File: src/rtl/roi_integrator_pkg.sv
// -----------------------------------------------------------------------------
// roi_integrator_pkg
// Shared project definitions for the ROI integrator slice:
//   COORD_WIDTH  - width of the pixel x/y coordinate buses
//   IMAGE_WIDTH  - nominal sensor width in pixels
//   IMAGE_HEIGHT - nominal sensor height in pixels
//   roi_state_e  - frame-level FSM states of the integrator
// -----------------------------------------------------------------------------
package roi_integrator_pkg;

    localparam int COORD_WIDTH  = 8;
    localparam int IMAGE_WIDTH  = 64;
    localparam int IMAGE_HEIGHT = 64;

    typedef enum logic [1:0] {
        S_IDLE    = 2'd0,
        S_ACCUM   = 2'd1,
        S_DRAIN   = 2'd2,
        S_PUBLISH = 2'd3
    } roi_state_e;

endpackage : roi_integrator_pkg

File: src/rtl/roi_integrator_site_mapper.sv
// -----------------------------------------------------------------------------
// roi_site_mapper
// Pipeline stage 1: maps a pixel coordinate to an ROI site index and decides
// whether the pixel lies inside that site's square ROI. All outputs are
// registered.
// Ports:
//   i_clk_500 / i_rst    clock, synchronous active-high reset
//   i_valid, i_data      qualified pixel (already gated by the caller)
//   i_x, i_y             pixel coordinates
//   o_valid, o_in_roi    registered qualifier and ROI hit flag
//   o_site, o_data       registered site index (row*GRID_N+col) and intensity
// -----------------------------------------------------------------------------
module roi_site_mapper
    import roi_integrator_pkg::*;
#(
    parameter int GRID_N   = 4,
    parameter int PITCH    = 16,
    parameter int ROI_SIZE = 8,
    parameter int ORIGIN_X = 0,
    parameter int ORIGIN_Y = 0,
    parameter int SITE_W   = 4
) (
    input  logic                   i_clk_500,
    input  logic                   i_rst,
    input  logic                   i_valid,
    input  logic [7:0]             i_data,
    input  logic [COORD_WIDTH-1:0] i_x,
    input  logic [COORD_WIDTH-1:0] i_y,
    output logic                   o_valid,
    output logic                   o_in_roi,
    output logic [SITE_W-1:0]      o_site,
    output logic [7:0]             o_data
);

    localparam int DW       = COORD_WIDTH + 2;      // one extra bit of headroom plus sign
    localparam int PITCH_LG = $clog2(PITCH);
    localparam int CW       = COORD_WIDTH + 1 - PITCH_LG;

    localparam logic signed [DW-1:0] ORG_X_C  = DW'(ORIGIN_X);
    localparam logic signed [DW-1:0] ORG_Y_C  = DW'(ORIGIN_Y);
    localparam logic [SITE_W-1:0]    GRID_C   = SITE_W'(GRID_N);

    logic signed [DW-1:0]  dx_s;
    logic signed [DW-1:0]  dy_s;
    logic [CW-1:0]         col_s;
    logic [CW-1:0]         row_s;
    logic [PITCH_LG-1:0]   off_x_s;
    logic [PITCH_LG-1:0]   off_y_s;
    logic                  in_roi_s;
    logic [SITE_W-1:0]     site_s;

    // Because PITCH is a power of two, the division and modulo are plain bit slices.
    assign dx_s    = $signed({2'b00, i_x}) - ORG_X_C;
    assign dy_s    = $signed({2'b00, i_y}) - ORG_Y_C;
    assign col_s   = dx_s[DW-2:PITCH_LG];
    assign row_s   = dy_s[DW-2:PITCH_LG];
    assign off_x_s = dx_s[PITCH_LG-1:0];
    assign off_y_s = dy_s[PITCH_LG-1:0];

    assign in_roi_s = !dx_s[DW-1] && !dy_s[DW-1]
                   && (32'(col_s) < GRID_N) && (32'(row_s) < GRID_N)
                   && (32'(off_x_s) < ROI_SIZE) && (32'(off_y_s) < ROI_SIZE);

    // Truncation is safe: the index is only used when in_roi_s guarantees range.
    assign site_s = SITE_W'(row_s) * GRID_C + SITE_W'(col_s);

    // Stage-1 pipeline register.
    always_ff @(posedge i_clk_500) begin
        if (i_rst) begin
            o_valid  <= 1'b0;
            o_in_roi <= 1'b0;
            o_site   <= '0;
            o_data   <= 8'd0;
        end else begin
            o_valid  <= i_valid;
            o_in_roi <= in_roi_s;
            o_site   <= site_s;
            o_data   <= i_data;
        end
    end

endmodule : roi_site_mapper

File: src/rtl/roi_integrator.sv
// -----------------------------------------------------------------------------
// roi_integrator
// Integrates pixel intensity over a GRID_N x GRID_N array of square ROIs and
// publishes a per-site occupancy bitmap at the end of each frame.
// Ports:
//   i_clk_500, i_rst             clock, synchronous active-high reset
//   i_pixel_valid/_data/_x/_y    pixel stream
//   i_sync_fval                  frame valid (rising edge starts a frame)
//   i_frame_done                 end-of-frame pulse
//   o_occupancy                  bit r*GRID_N+c set when site (r,c) sum >= THRESHOLD
//   o_result_valid               one-cycle pulse when o_occupancy updates
//   o_frame_count                published frame counter (wraps)
//   o_overrun                    sticky: a pixel arrived outside S_ACCUM
// -----------------------------------------------------------------------------
module roi_integrator
    import roi_integrator_pkg::*;
#(
    parameter int GRID_N    = 4,
    parameter int PITCH     = 16,
    parameter int ROI_SIZE  = 8,
    parameter int ORIGIN_X  = 0,
    parameter int ORIGIN_Y  = 0,
    parameter int THRESHOLD = 2000
) (
    input  logic                       i_clk_500,
    input  logic                       i_rst,
    input  logic                       i_pixel_valid,
    input  logic [7:0]                 i_pixel_data,
    input  logic [COORD_WIDTH-1:0]     i_pixel_x,
    input  logic [COORD_WIDTH-1:0]     i_pixel_y,
    input  logic                       i_sync_fval,
    input  logic                       i_frame_done,
    output logic [GRID_N*GRID_N-1:0]   o_occupancy,
    output logic                       o_result_valid,
    output logic [15:0]                o_frame_count,
    output logic                       o_overrun
);

    localparam int SITES  = GRID_N * GRID_N;
    localparam int SITE_W = (SITES > 1) ? $clog2(SITES) : 1;
    localparam int SUM_W  = 8 + 2 * $clog2(ROI_SIZE);

    roi_state_e             state_r;
    roi_state_e             state_nxt_s;
    logic                   drain_cnt_r;
    logic                   fval_d_r;
    logic [SUM_W-1:0]       sums_r [SITES];
    logic [SITES-1:0]       occupancy_r;
    logic                   result_valid_r;
    logic [15:0]            frame_count_r;
    logic                   overrun_r;

    logic                   fval_rise_s;
    logic                   accept_s;
    logic                   drop_s;
    logic                   clear_s;
    logic                   publish_s;
    logic                   map_valid_s;
    logic                   map_in_roi_s;
    logic [SITE_W-1:0]      map_site_s;
    logic [7:0]             map_data_s;

    // Saturating accumulate: sticks at all-ones instead of wrapping.
    function automatic logic [SUM_W-1:0] sat_add(input logic [SUM_W-1:0] a,
                                                 input logic [7:0]       b);
        logic [SUM_W:0] t;
        t = {1'b0, a} + {{(SUM_W-7){1'b0}}, b};
        if (t[SUM_W]) begin
            return {SUM_W{1'b1}};
        end else begin
            return t[SUM_W-1:0];
        end
    endfunction

    assign fval_rise_s = i_sync_fval && !fval_d_r;
    assign accept_s    = i_pixel_valid && (state_r == S_ACCUM);
    assign drop_s      = i_pixel_valid && (state_r != S_ACCUM);
    // A rise in S_ACCUM aborts the running frame; S_PUBLISH clears after latching results.
    assign clear_s     = (fval_rise_s && (state_r == S_IDLE || state_r == S_ACCUM))
                      || (state_r == S_PUBLISH);
    // Results latch on the last drain cycle so o_result_valid is high during S_PUBLISH.
    assign publish_s   = (state_r == S_DRAIN) && drain_cnt_r;

    roi_site_mapper #(
        .GRID_N   (GRID_N),
        .PITCH    (PITCH),
        .ROI_SIZE (ROI_SIZE),
        .ORIGIN_X (ORIGIN_X),
        .ORIGIN_Y (ORIGIN_Y),
        .SITE_W   (SITE_W)
    ) u_mapper (
        .i_clk_500 (i_clk_500),
        .i_rst     (i_rst),
        .i_valid   (accept_s),
        .i_data    (i_pixel_data),
        .i_x       (i_pixel_x),
        .i_y       (i_pixel_y),
        .o_valid   (map_valid_s),
        .o_in_roi  (map_in_roi_s),
        .o_site    (map_site_s),
        .o_data    (map_data_s)
    );

    // Next-state logic of the frame FSM.
    always_comb begin
        state_nxt_s = state_r;
        case (state_r)
            S_IDLE: begin
                if (fval_rise_s) state_nxt_s = S_ACCUM;
                else             state_nxt_s = S_IDLE;
            end
            S_ACCUM: begin
                if (fval_rise_s)       state_nxt_s = S_ACCUM;
                else if (i_frame_done) state_nxt_s = S_DRAIN;
                else                   state_nxt_s = S_ACCUM;
            end
            S_DRAIN: begin
                if (drain_cnt_r) state_nxt_s = S_PUBLISH;
                else             state_nxt_s = S_DRAIN;
            end
            S_PUBLISH: state_nxt_s = S_IDLE;
            default:   state_nxt_s = S_IDLE;
        endcase
    end

    // FSM state, drain counter and frame-valid edge detector.
    always_ff @(posedge i_clk_500) begin
        if (i_rst) begin
            state_r     <= S_IDLE;
            drain_cnt_r <= 1'b0;
            fval_d_r    <= 1'b0;
        end else begin
            state_r     <= state_nxt_s;
            drain_cnt_r <= (state_r == S_DRAIN) ? !drain_cnt_r : 1'b0;
            fval_d_r    <= i_sync_fval;
        end
    end

    // Stage 2: per-site accumulators; a clear wins over a same-cycle update.
    always_ff @(posedge i_clk_500) begin
        if (i_rst || clear_s) begin
            for (int i = 0; i < SITES; i++) sums_r[i] <= '0;
        end else if (map_valid_s && map_in_roi_s) begin
            sums_r[map_site_s] <= sat_add(sums_r[map_site_s], map_data_s);
        end
    end

    // Published results and status flags.
    always_ff @(posedge i_clk_500) begin
        if (i_rst) begin
            occupancy_r    <= '0;
            result_valid_r <= 1'b0;
            frame_count_r  <= 16'd0;
            overrun_r      <= 1'b0;
        end else begin
            result_valid_r <= publish_s;
            if (publish_s) begin
                for (int i = 0; i < SITES; i++) begin
                    occupancy_r[i] <= (32'(sums_r[i]) >= THRESHOLD);
                end
                frame_count_r <= frame_count_r + 16'd1;
            end
            if (drop_s) overrun_r <= 1'b1;
        end
    end

    assign o_occupancy    = occupancy_r;
    assign o_result_valid = result_valid_r;
    assign o_frame_count  = frame_count_r;
    assign o_overrun      = overrun_r;

endmodule : roi_integrator

File: config.mk
export PLATFORM = ihp-sg13g2
export DESIGN_NAME = roi_integrator
export DESIGN_NICKNAME = d
export VERILOG_FILES = /design/src/rtl/roi_integrator_pkg.sv /design/src/rtl/roi_integrator_site_mapper.sv /design/src/rtl/roi_integrator.sv
export SDC_FILE = /design/constraint.sdc
export NUM_CORES = 1
export LEC_CHECK = 0
export CELL_PAD_IN_SITES_DETAIL_PLACEMENT = 2
export CELL_PAD_IN_SITES_GLOBAL_PLACEMENT = 2
export CORE_ASPECT_RATIO = 1.2
export CORE_MARGIN = 20
export CORE_UTILIZATION = 45
export CTS_CLUSTER_SIZE = 6
export DETAILED_ROUTE_END_ITERATION = 10
export DONT_BUFFER_PORTS = 1
export PLACE_DENSITY = 0.78
export SLEW_MARGIN = 25
export SYNTH_ARGS = -nofsm -noshare
export SYNTH_HDL_FRONTEND = slang
export SYNTH_HIERARCHICAL = 1
export SYNTH_SLANG_ARGS = --single-unit
File: constraint.sdc
create_clock -name i_clk_500 -period 2.45 [get_ports i_clk_500]
set_clock_uncertainty 0.05 [all_clocks]
set_input_delay 0.1225 -clock i_clk_500 [delete_from_list [all_inputs] [get_ports i_clk_500]]
set_output_delay 0.1225 -clock i_clk_500 [all_outputs]
set_load 0.03 [all_outputs]
Word level (Yosys, flattened, before mapping) --
Memories as Yosys holds them, arrays and structs flattened. A register that Yosys moved wholly into a read port is not among the register bits. Index checks and enable logic that the tools add are counted.
Storage, ports and cells: output and inout port bits 34, input bits 29, logic and storage cells 74, flip-flop bits (word level) 52, memories kept 1, memory bits (writable) 224
Memories:
- sums_r | words 16, bits a word 14, read ports 17, clocked after memory_dff 1, write ports 16, RTL line roi_integrator.sv:47 | logic [SUM_W-1:0] sums_r [SITES];
Cells by class: bitwise operators 1, magnitude comparators 20, add/sub/neg operators 3, eq/ne operators 4, reductions and logical operators 17, muxes and demuxes 17
Operators with widths (count):
- 14-bit by 11-bit greater-or-equal comparator with 1-bit output, second input constant | 16
- 14-bit two-way mux | 4
- 16-bit by 1-bit adder with 16-bit output, second input constant | 1
- 14-bit by 8-bit adder with 15-bit output | 1
- 14-bit OR reduction | 1
- 1-bit logical AND | 9
- 4-bit by 3-bit less-than comparator with 1-bit output, second input constant | 2
- 4-bit less-than comparator, second input constant | 2
- 1-bit two-way mux | 8
- 4-bit two-way mux | 2
- 2-bit case mux with 4 select lines | 1
- 4-bit adder | 1
- 2-bit equality test, second input constant | 2
- 2-bit two-way mux | 2
- 1-bit logical OR | 3
- 2-bit by 1-bit equality test with 1-bit output, second input constant | 1
- 1-bit zero test | 2
- 2-bit zero test | 1
- 2-bit by 1-bit inequality test with 1-bit output, second input constant | 1
- 2-bit OR reduction | 1
- 1-bit NOT | 1

Longest topological paths before layout --
Gate-level depths: netlist of run 1.
word-level depth 9, mapped depth 17, depth with buffers taken out 11

By module --
Netlist of run 1, hierarchy kept.
Modules (own cells, without submodules):
- roi_integrator | seq. area each 12835.1 um^2, times used 1, cells an instance 1253, area an instance 24457.7 um^2
- roi_site_mapper | seq. area each 685.8 um^2, times used 1, cells an instance 35, area an instance 901.8 um^2

Least setup slack after synthesis of run 1 --
OpenSTA, ideal clock, no wires.
path kind reg-to-reg, start point register u_mapper.o_site[0], end point memory sums_r[1][7] (netlist bit), period minus slack after synthesis 2129 ps, library setup time 124 ps, setup slack 321 ps, arrival 1955 ps, stages on the path, launching flop included 18, path buffers 6, data required time 2276 ps, path through dfrbpq_1 -> buf_8 -> buf_16 -> mux2_1 -> nor2_1 -> or4_1 -> a21oi_2 -> a21o_2 -> buf_8 -> nand3_1 -> a221oi_1 -> buf_2 -> nor2_2 -> or4_1 -> a221oi_1 -> buf_4 -> buf_16 -> o21ai_1
RTL lines:
- start, declared | RTL line roi_integrator_site_mapper.sv:31 | output logic [SITE_W-1:0] o_site,
- start signal, assigned | RTL line roi_integrator_site_mapper.sv:77 | o_site <= site_s;
- end, declared | RTL line roi_integrator.sv:47

==> results of run 1 <==
==> Yosys cell counts, drive strengths merged (19+ instances only) <==
cell type,number,area share
or2,20,0.0072
nand3,210,0.075
buf,130,0.056
nand2,34,0.011
nor4,19,0.0086
o21ai,225,0.080
dfrbpq,276,0.53
xnor2,23,0.013
mux4,61,0.092
nor2,38,0.012
nand4,24,0.010
and2,41,0.015
mux2,43,0.031
inv,36,0.0077
==> kinds of logic after synthesis <==
kind of cell,after synthesis,share of synthesized area
and+or+nand+nor,429,0.156
buffers and inverters,166,0.0632
AOI/OAI and AO/OA,279,0.107
muxes,104,0.122
xor gates and xnor gates,32,0.0183
DFF,276,0.533
other,2,0.000572
==> tightest hold or removal path: stages <==
cell and delay [ps]:
a21oi_1 90, buf_1 160, nand3_1 70, o21ai_1 40
==> cell usage in the layout (no fill, tap or decap), types with 41 or more instances in the layout <==
| master | count |
|---|---|
| mux4_1 | 61 |
| mux2_1 | 41 |
| dfrbpq_1 | 274 |
| buf_16 | 69 |
| o21ai_1 | 225 |
| nand3_1 | 210 |
| tiehi | 276 |
| buf_1 | 201 |
| buf_8 | 51 |
| and2_1 | 41 |
==> final timing paths <==
path,to,slack (ps),cells after the start
worst max-delay path,sums_r[3][7],-420,16
worst max register to register,sums_r[3][7],-420,16
worst min-delay path,sums_r[13][7],140,4
worst min register to register,sums_r[1][1],240,2
==> what timing repair did <==
action,4_1_cts,5_1_grt
pin swaps,35,114
hold buffers,21,0
resized for setup,32,66
setup endpoints to repair,215,225
endpoints found under the hold margin,52,0
setup buffers,34,38
==> power groups by stage <==
stage	clock (mW)	combinational, mW	sequential (mW)
final	4.63	0.661	6.14
after global routing	4.80	0.698	6.14
after CTS	4.60	0.560	6.14
after detailed placement	0	0.487	6.19
after global placement	0	0.480	6.19
after floorplan	0	0.368	6.18
==> final cells by class <==
cell class | instances | share of cell area
Multi-Input combinational cell | 844 | 0.314
Tie cell | 276 | 0.0611
Sequential cell | 276 | 0.413
Inverter | 36 | 0.00598
Clock buffer | 57 | 0.0729
Timing Repair Buffer | 342 | 0.133
==> per-layer routing <==
| metal | vias to the layer above | global-route usage | part of all wire |
|---|---|---|---|
| Metal1 | 5792 | - | - |
| Metal2 | 6069 | 0.282 | 0.60 |
| Metal3 | 342 | 0.143 | 0.37 |
| Metal4 | 8 | 0.00152 | 0.035 |
| Metal5 | - | 0 | 0.0012 |
==> flip-flops by register name, summed over array words and instances, names as in the netlist, 2 cells and up <==
| register | cells |
|---|---|
| sums_r | 224 |
| o_frame_count | 16 |
| o_occupancy | 16 |
| u_mapper/o_data | 8 |
| u_mapper/o_site | 4 |
| state_r | 2 |
==> stage by stage <==
stage / util / TNS [ps] / power (mW)
after floorplan: - / 0 / 6.55
after global placement: 0.511 / -562 / 6.67
after detailed placement: 0.511 / -11700 / 6.67
after CTS: 0.572 / -551 / 11.3
after global routing: 0.589 / -61070 / 11.6
final: 0.589 / -28920 / 11.4
==> metrics, run 1 <==
status finished with violations; failing checks negative setup slack; CP delay by family, top simple AND/OR/NAND/NOR gates; post-route design area 32800 sq um; Die ar. 77000 sq um; clock root buffer buf_8; initial antenna violation count 0; endpoints failing setup 224; io pins 63; final-report hold violation count 0; clk slew on worst S/H paths 30 ps; Hold Path Class primary input to flip-flop; combinational power share 0.058; synthesized area 25400 sq um; max frequency 0.348 GHz; Pre-antenna DRT Iters 5; Main synth FF type dfrbpq_1; crit-path cells buf_8 -> buf_16 -> buf_8 -> mux2_1 -> nor2_2 -> or4_1 -> a21o_1 -> nand2_2 -> nand3_1 -> a221oi_1 -> or3_1 -> nand4_1 -> a221oi_1 -> buf_4 -> buf_16 -> o21ai_1; setup ws final -422 ps; diode count 0; period utilization 1.17; Metal3 wire len 26100 microns; Cell Area, Placed 28400 sq um; first-pass GRT wire length 91500 microns; Layout Cells excl Fill 1831; Peak supply drop 8.07 mV; crit path max-delay cell type a221oi_1; largest net degree at the start of global routing 52; sequential share of the synthesized area 0.533; post-place setup slack -145 ps; #FFs+latches synth 276; CP Capture Type flip-flop; crit path max fanout 8; P_int 9.55 mW; Synth-to-Final Area Change 29.3%; Metal2 wire length 42200 microns; crit path DAT 3000 ps; H-tree levels 3; CTS sink cnt 276; worst hold start i_rst; share of cells above drive strength 1 0.119; final RePlAce weighted congestion 0.473; antenna-violating nets left 0; Tightest Pin Transition 403 ps; overall routing resource usage 0.103; post-DR vias/cell 6.67; # fillers 3093; pins over their fanout limit 0; Core Rows 68; NumNets Final 1860; initial DRC count 682; register area 13500 sq um; Reg power frac 0.537; clock share of power 0.405; Final min period 2870 ps; DRC violations left 0; FF-to-FF Start u_mapper/o_site[0]; Initial Utilization 0.456; Post-Synthesis Cells 1288; Power Density 349 nW/um^2; clk buf depth 3; Routed WL per cell 38.7 microns; area occupied by multi-input gates 10300 sq um; Max-Cap Viols 0; HPWL Detailed 44000 microns; Avg Cell Area, Syn 19.7 sq um; Switching Share 0.164; Sw Pwr 1.87 mW; core region area 55600 sq um; Worst Setup SP u_mapper/o_site[0]; RSZ-0062 raised after global routing true; TritonCTS clock tree done; Slew headroom 0.839; die width 257 microns; kind of critical path flip-flop to flip-flop; CP Launch Type flip-flop; Synth warnings 4; Slew Viols, Final 0; DIE HEIGHT 300 microns; Cell variety after synth 37; Static Leakage 1640 nW; via count 12211; Hold WS 138 ps; CP max stage delay 370 ps; IO buf count 0; number of well taps 0; Metal4 WL 2500 microns; Critical Path RT 2580 ps; worst path bufs/invs 5; vias in the first global route 11963; placed insts 1680; detailed-route wire length 71000 microns; Clock Latency Late Sink 330 ps; GRT Residual Overflow 0; total CTS buffers 55
No activity file was read; power rests on OpenSTA's default activity.
==> run 2, diff against run 1 <==
==> constraint.sdc (replaced) <==
create_clock -name i_clk_500 -period 2.45 [get_ports i_clk_500]
set_clock_uncertainty 0.05 [all_clocks]
set_input_delay 0.245 -clock i_clk_500 [delete_from_list [all_inputs] [get_ports i_clk_500]]
set_output_delay 0.245 -clock i_clk_500 [all_outputs]
set_load 0.03 [all_outputs]
==> run 2 against run 1 <==
Against the previous run: the flow still finishes with violations (negative setup slack); non-clock buffer count decreased by 17; sequential power about the same; flip-flop and latch count is the same; global-route usage down 0.12 points; wire length is 13% lower; count of clock-buffer cells in the layout stayed put; first-iteration DRC count down 30%; critical path type unchanged; critical endpoint is now sums_r[11][6].
==> metrics, run 2 (same netlist as run 1, synthesis figures left out) <==
Worst Reg2Reg Path Length in Cells 18 (+2); GRT Residual Overflow 0 (unchanged); Max-Cap Viols 0 (unchanged); clock root buffer buf_8; initial DRC count 477 (-30%); Power Density 353 nW/um^2 (+1.2%); pins over their fanout limit 0 (unchanged); clk slew on worst S/H paths 20 ps (about the same); area occupied by multi-input gates 10300 sq um (about the same); Clock Latency Late Sink 330 ps (about the same); DRC violations left 0 (unchanged); post-place setup slack -165 ps (-19.6 ps); Peak supply drop 6.72 mV (-17%); vias in the first global route 12009 (+0.38%); Static Leakage 1660 nW (+1.3%); core region area 55600 sq um (unchanged); Die ar. 77000 sq um (unchanged); RSZ-0062 raised after global routing true; total CTS buffers 55 (unchanged); CP max stage delay 240 ps (-130 ps); cell mode on critical path buf_1; Hold Path Class primary input to flip-flop; commonest non-fill, non-tap cell in the layout tiehi; via count 11188 (-8.4%); crit path to sums_r[11][6]; period utilization 1.08 (-0.0881); commonest non-fill, non-tap cells in the layout tiehi (276), dfrbpq_1 (275), o21ai_1 (225), nand3_1 (210), buf_1 (200); NumNets Final 1843 (-0.91%); kind of critical path flip-flop to flip-flop; setup ws final -206 ps (+216 ps); post-DR vias/cell 6.17 (-7.5%); die width 257 microns (unchanged); diode count 0 (unchanged); setup slack, reg-to-reg -210 ps (+220 ps); Initial Utilization 0.456 (unchanged); Routed WL per cell 33.9 microns (-12%); initial antenna violation count 0 (unchanged); H-tree levels 3 (unchanged); io pins 63 (unchanged); HPWL Detailed 44800 microns (+1.8%); status finished with violations; crit path DAT 2810 ps (-190 ps); crit path max fanout 8 (unchanged); crit-path cells buf_8 -> buf_16 -> mux4_1 -> a22oi_1 -> nand2_2 -> buf_1 -> nand2_2 -> nand4_1 -> nand3_1 -> a221oi_1 -> buf_1 -> buf_1 -> o21ai_1 -> nand3_1 -> a21oi_2 -> buf_8 -> buf_4 -> o21ai_1; CP delay by family, top compound AO/OA/AOI/OAI gates; Slew Viols, Final 0 (unchanged); failing checks negative setup slack; IO buf count 0 (unchanged); Synth-to-Final Area Change 26.2%; FF-to-FF Start u_mapper/o_site[0]; worst path bufs/invs 7 (+2); max FFs per register 224 (unchanged); Core Rows 68 (unchanged); Worst Setup SP u_mapper/o_site[0]; # fillers 3174 (+2.6%); register area 13500 sq um (about the same); largest net degree at the start of global routing 52 (unchanged); overall routing resource usage 0.101 (-0.00123); Critical Path RT 2600 ps (+20 ps); clk buf depth 3 (unchanged); CP Capture Type flip-flop; share of cells above drive strength 1 0.112 (-0.00660); max frequency 0.376 GHz (+8.1%); endpoints failing setup 125 (-44%); first-pass GRT wire length 90500 microns (-1.1%); antenna-violating nets left 0 (unchanged); crit path max-delay cell type dfrbpq_2; critical path depth in cells 18 (+2); Tightest Pin Transition 404 ps (+0.309 ps); TritonCTS clock tree done; number of well taps 0 (unchanged); CP Launch Type flip-flop; Final min period 2660 ps (-216 ps); sum of negative setup slack -9070 ps (+19850 ps); Pre-antenna DRT Iters 4 (-1); DIE HEIGHT 300 microns (unchanged); detailed-route wire length 61500 microns (-13%); CTS sink cnt 276 (unchanged); final RePlAce weighted congestion 0.468 (-0.93%); final-report hold violation count 0 (unchanged); RR Endpoint sums_r[11][6]; total power 11.3 mW (-1.2%); Slew headroom 0.839 (about the same); Biggest register sums_r
==> run 2: changes by cell type in the layout (fill, tap and decap cells not counted), moves of 2 or more <==
cell,delta
nor2_1,+2
buf_16,-19
nor2_2,-2
buf_8,+5
dlygate4sd3_1,-3
==> run 2: cell type report <==
class	count	share of cell area
Sequential cell	276	0.423
Inverter	36	0.00618
Clock buffer	57	0.0747
Timing Repair Buffer	325	0.112
Multi-Input combinational cell	844	0.322
Tie cell	276	0.0626
==> run 2: timing repair <==
| item | 4_1_cts | 5_1_grt |
|---|---|---|
| setup buffers | 29 | 18 |
| pin swaps | 32 | 24 |
| endpoints found under the hold margin | 52 | 0 |
| hold buffers | 18 | 0 |
| gates resized for setup | 29 | 25 |
| setup endpoints to repair | 219 | 224 |
==> run 2: how the worst min path moves through the flow <==
stage	to	cells past startpoint	slack, ps	start
3_3_place_gp	drain_cnt_r	1	210	drain_cnt_r
3_5_place_dp	drain_cnt_r	1	220	drain_cnt_r
6_report	u_mapper/o_site[3]	3	70	i_pixel_x[6]
2_1_floorplan	drain_cnt_r	1	200	drain_cnt_r
5_1_grt	u_mapper/o_site[3]	3	60	i_pixel_x[6]
4_1_cts	u_mapper/o_site[3]	3	30	i_pixel_x[6]
==> run 2: power breakdown <==
group,internal (mW),switching (mW)
clock,3.10,1.48
combinational,0.281,0.297
sequential,6.12,0.0152
==> run 2: metrics by stage <==
stage	utilization	instance area (sq um)	hold slack, ps	std cells
6_report	0.575	32000	70.0	1814
5_1_grt	0.575	32000	64.5	1814
4_1_cts	0.567	31500	25.3	1789
3_5_place_dp	0.511	28500	223	1686
3_3_place_gp	0.511	28500	212	1686
2_1_floorplan	-	27300	201	1562
==> run 2: worst reg2reg max path, stage by stage (launching register included) <==
cell and delay [ps]:
dfrbpq_2 240, buf_8 120, buf_16 80, mux4_1 220, a22oi_1 210, nand2_2 140
buf_1 110, nand2_2 50, nand4_1 100, nand3_1 90, a221oi_1 180, buf_1 120
buf_1 80, o21ai_1 170, nand3_1 190, a21oi_2 120, buf_8 100, buf_4 100
o21ai_1 70
==> run 2: layer usage <==
layer,wire [microns],track usage,vias to the layer above
Metal5,0,0,-
Metal1,-,-,5745
Metal2,36700,0.274,5325
Metal4,731,0.00175,0
Metal3,24100,0.144,118
==> run 3, diff against run 2 <==
Settings changed: PLACE_DENSITY 0.78 to unset, PLACE_DENSITY_LB_ADDON set to 0.3, SYNTH_HIERARCHICAL 1 to unset.
==> run 3 against run 2 <==
Against the previous run: the flow still finishes with violations (negative setup slack); highest routed layer is now Metal5; critical endpoint is now sums_r[14][8]; largest cell class unchanged; wire length up 31%; sequential share of layout area increased by 1.5 points; critical path depth shrank 2; synthesized area fell by 2.2%; critical path type unchanged.
==> metrics, run 3 <==
largest net degree at the start of global routing 50 (-3.8%); max FFs per register 224 (unchanged); H-tree levels 3 (unchanged); total CTS buffers 55 (unchanged); vias in the first global route 12232 (+1.9%); DIE HEIGHT 297 microns (-0.97%); Metal3 Track Usage GR 0.150 (+0.00572); clock share of power 0.414 (+0.009); Initial Utilization 0.457 (+0.00161); Cell variety after synth 36 (-2.7%); Pre-antenna DRT Iters 5 (+1); sequential share of the synthesized area 0.545 (+0.0121); Avg Cell Area, Syn 19.6 sq um (-0.36%); Slew headroom 0.795 (-0.0441); crit path DAT 2690 ps (-120 ps); #FFs+latches synth 276 (unchanged); total power 11.5 mW (+1.6%); Tightest Pin Transition 514 ps (+111 ps); Yosys top cell area share 0.545 (+0.0121); setup ws final -132 ps (+74.0 ps); share of cells above drive strength 1 0.0928 (-0.0196); CP Capture Type flip-flop; kind of critical path flip-flop to flip-flop; via count 12989 (+16%); clk buf depth 3 (unchanged); HPWL Detailed 42900 microns (-4.2%); diode count 0 (unchanged); io pins 63 (unchanged); CTS sink cnt 276 (unchanged); die width 254 microns (-0.94%); GRT Residual Overflow 0 (unchanged); DRC violations left 0 (unchanged); Core Rows 67 (-1.5%); Routed WL per cell 46.4 microns (+37%); initial antenna violation count 1 (+1); GRT Metal2 Usage 0.314 (+0.0398); status finished with violations; Post-Synthesis Cells 1264 (-1.9%); Clock Latency Late Sink 340 ps (about the same); first-pass GRT wire length 99000 microns (+9.4%); period utilization 1.05 (-0.0302); core region area 54200 sq um (-2.6%); Top Usage Layer GRT Metal2; number of well taps 0 (unchanged); clock root buffer buf_8; Die ar. 75600 sq um (-1.9%); Reg power frac 0.535 (-0.009); Main synth FF type dfrbpq_1; NumNets Final 1763 (-4.3%); final-report hold violation count 0 (unchanged); Static Leakage 1650 nW (-1.0%); max frequency 0.387 GHz (+2.9%); Peak supply drop 15.4 mV (+130%); most frequent cell after synthesis o21ai_1; Metal2 wire length 44700 microns (+22%); commonest non-fill, non-tap cells in the layout o21ai_1 (277), tiehi (276), dfrbpq_1 (274), nand3_1 (237), buf_1 (164); IO buf count 0 (unchanged); pins over their fanout limit 0 (unchanged); Final min period 2580 ps (-74.0 ps); overall routing resource usage 0.114 (+0.0122); Sw Pwr 1.99 mW (+11%); RSZ-0062 raised after global routing true; biggest area consumer among synthesized cells dfrbpq_1; Max-Cap Viols 0 (unchanged); post-DR vias/cell 7.49 (+21%); Critical Path RT 2560 ps (-40 ps); Metal4 WL 6700 microns (+820%); synthesized area 24800 sq um (-2.2%); Final Util 0.570 (-0.00459); synth top area cells dfrbpq_1 (55%), o21ai_1 (10%), mux4_1 (9.8%), nand3_1 (8.7%), buf_1 (2.6%); Metal4 Usage GRT 0.00993 (+0.00818); Slew Viols, Final 0 (unchanged); antenna-violating nets left 0 (unchanged); crit path max fanout 7 (-1); Biggest register sums_r; TritonCTS clock tree done; detailed-route wire length 80400 microns (+31%); CP Launch Type flip-flop; final RePlAce weighted congestion 0.460 (-1.7%); Power Density 371 nW/um^2 (+5.1%); clk slew on worst S/H paths 30 ps (about the same); Synth warnings 1 (-3); failing checks negative setup slack; P_int 9.47 mW (-0.27%); top cells by count, synth o21ai_1 (277), dfrbpq_1 (276), nand3_1 (237); Synth-to-Final Area Change 24.7%; Switching Share 0.173 (+0.0151); initial DRC count 1245 (+160%); Metal3 wire len 28900 microns (+20%); commonest non-fill, non-tap cell in the layout o21ai_1; Hold Path Class primary input to flip-flop; combinational power share 0.050 (about the same); endpoints failing setup 26 (-79%)
[run 3: stage by stage]
stage	instance area [sq um]	setup TNS, ps	setup slack, ps	instances	hold slack (ps)
after floorplan	26800	0	328	1539	199
after global placement	27700	0	157	1626	213
after detailed placement	27700	0	95.0	1626	230
after CTS	30400	0	48.0	1701	0.734
after global routing	30900	-10930	-201	1734	-4.44
final	30900	-541	-132	1734	29.4
[run 3: layer usage]
layer | vias to the layer above | share of wire
Metal2 | 6677 | 0.56
Metal1 | 5581 | -
Metal4 | 13 | 0.083
Metal3 | 718 | 0.36
Metal5 | - | 0.00087
[run 3: layout make-up]
class / count / area [sq um]
multi-input cells: 842 / 9930
tie cells: 276 / 2000
inverters: 19 / 109
clock buffers: 57 / 2390
fillers: 3041 / 23300
flip-flops and latches: 276 / 13500
repair buffers: 264 / 2970
[run 3: power by group through the flow]
stage | sequential (mW) | combinational [mW] | clock (mW)
floorplan | 6.18 | 0.349 | 0
global route | 6.13 | 0.604 | 4.89
detailed placement | 6.18 | 0.457 | 0
finish | 6.14 | 0.577 | 4.75
CTS | 6.14 | 0.490 | 4.60
global placement | 6.18 | 0.449 | 0
[run 3: worst max-delay path: stages, from the launching register on]
cell,delay (ps)
dfrbpq_2,200
buf_16,90
buf_16,80
mux4_1,280
mux4_1,270
xnor2_1,150
buf_1,90
buf_1,80
buf_1,70
buf_1,60
buf_1,100
nor4_2,140
nor3_1,80
buf_2,100
a21o_2,210
buf_2,130
o21ai_1,200
[run 3: logic make-up after synthesis]
group | synth area share
muxes | 0.114
AOI/OAI and AO/OA | 0.110
DFF | 0.545
buffers and inverters | 0.0561
and+or+nand+nor | 0.157
other | 0.000293
xor gates and xnor gates | 0.0170
[run 3: worst paths after layout]
check	start	to	slack [ps]	cells after the start
max	u_mapper.o_site[0]	sums_r[14][8]	-130	16
min reg2reg	sums_r[6][2]	sums_r[6][2]	240	2
max reg2reg	u_mapper.o_site[0]	sums_r[14][8]	-130	16
min	i_pixel_data[0]	u_mapper.o_data[0]	30	1
[run 3: what timing repair did]
item | 4_1_cts | 5_1_grt
hold buffers | 18 | 0
setup endpoints to repair | 0 | 180
setup buffers | 0 | 24
endpoints found under the hold margin | 51 | 0
resized for setup | 0 | 41
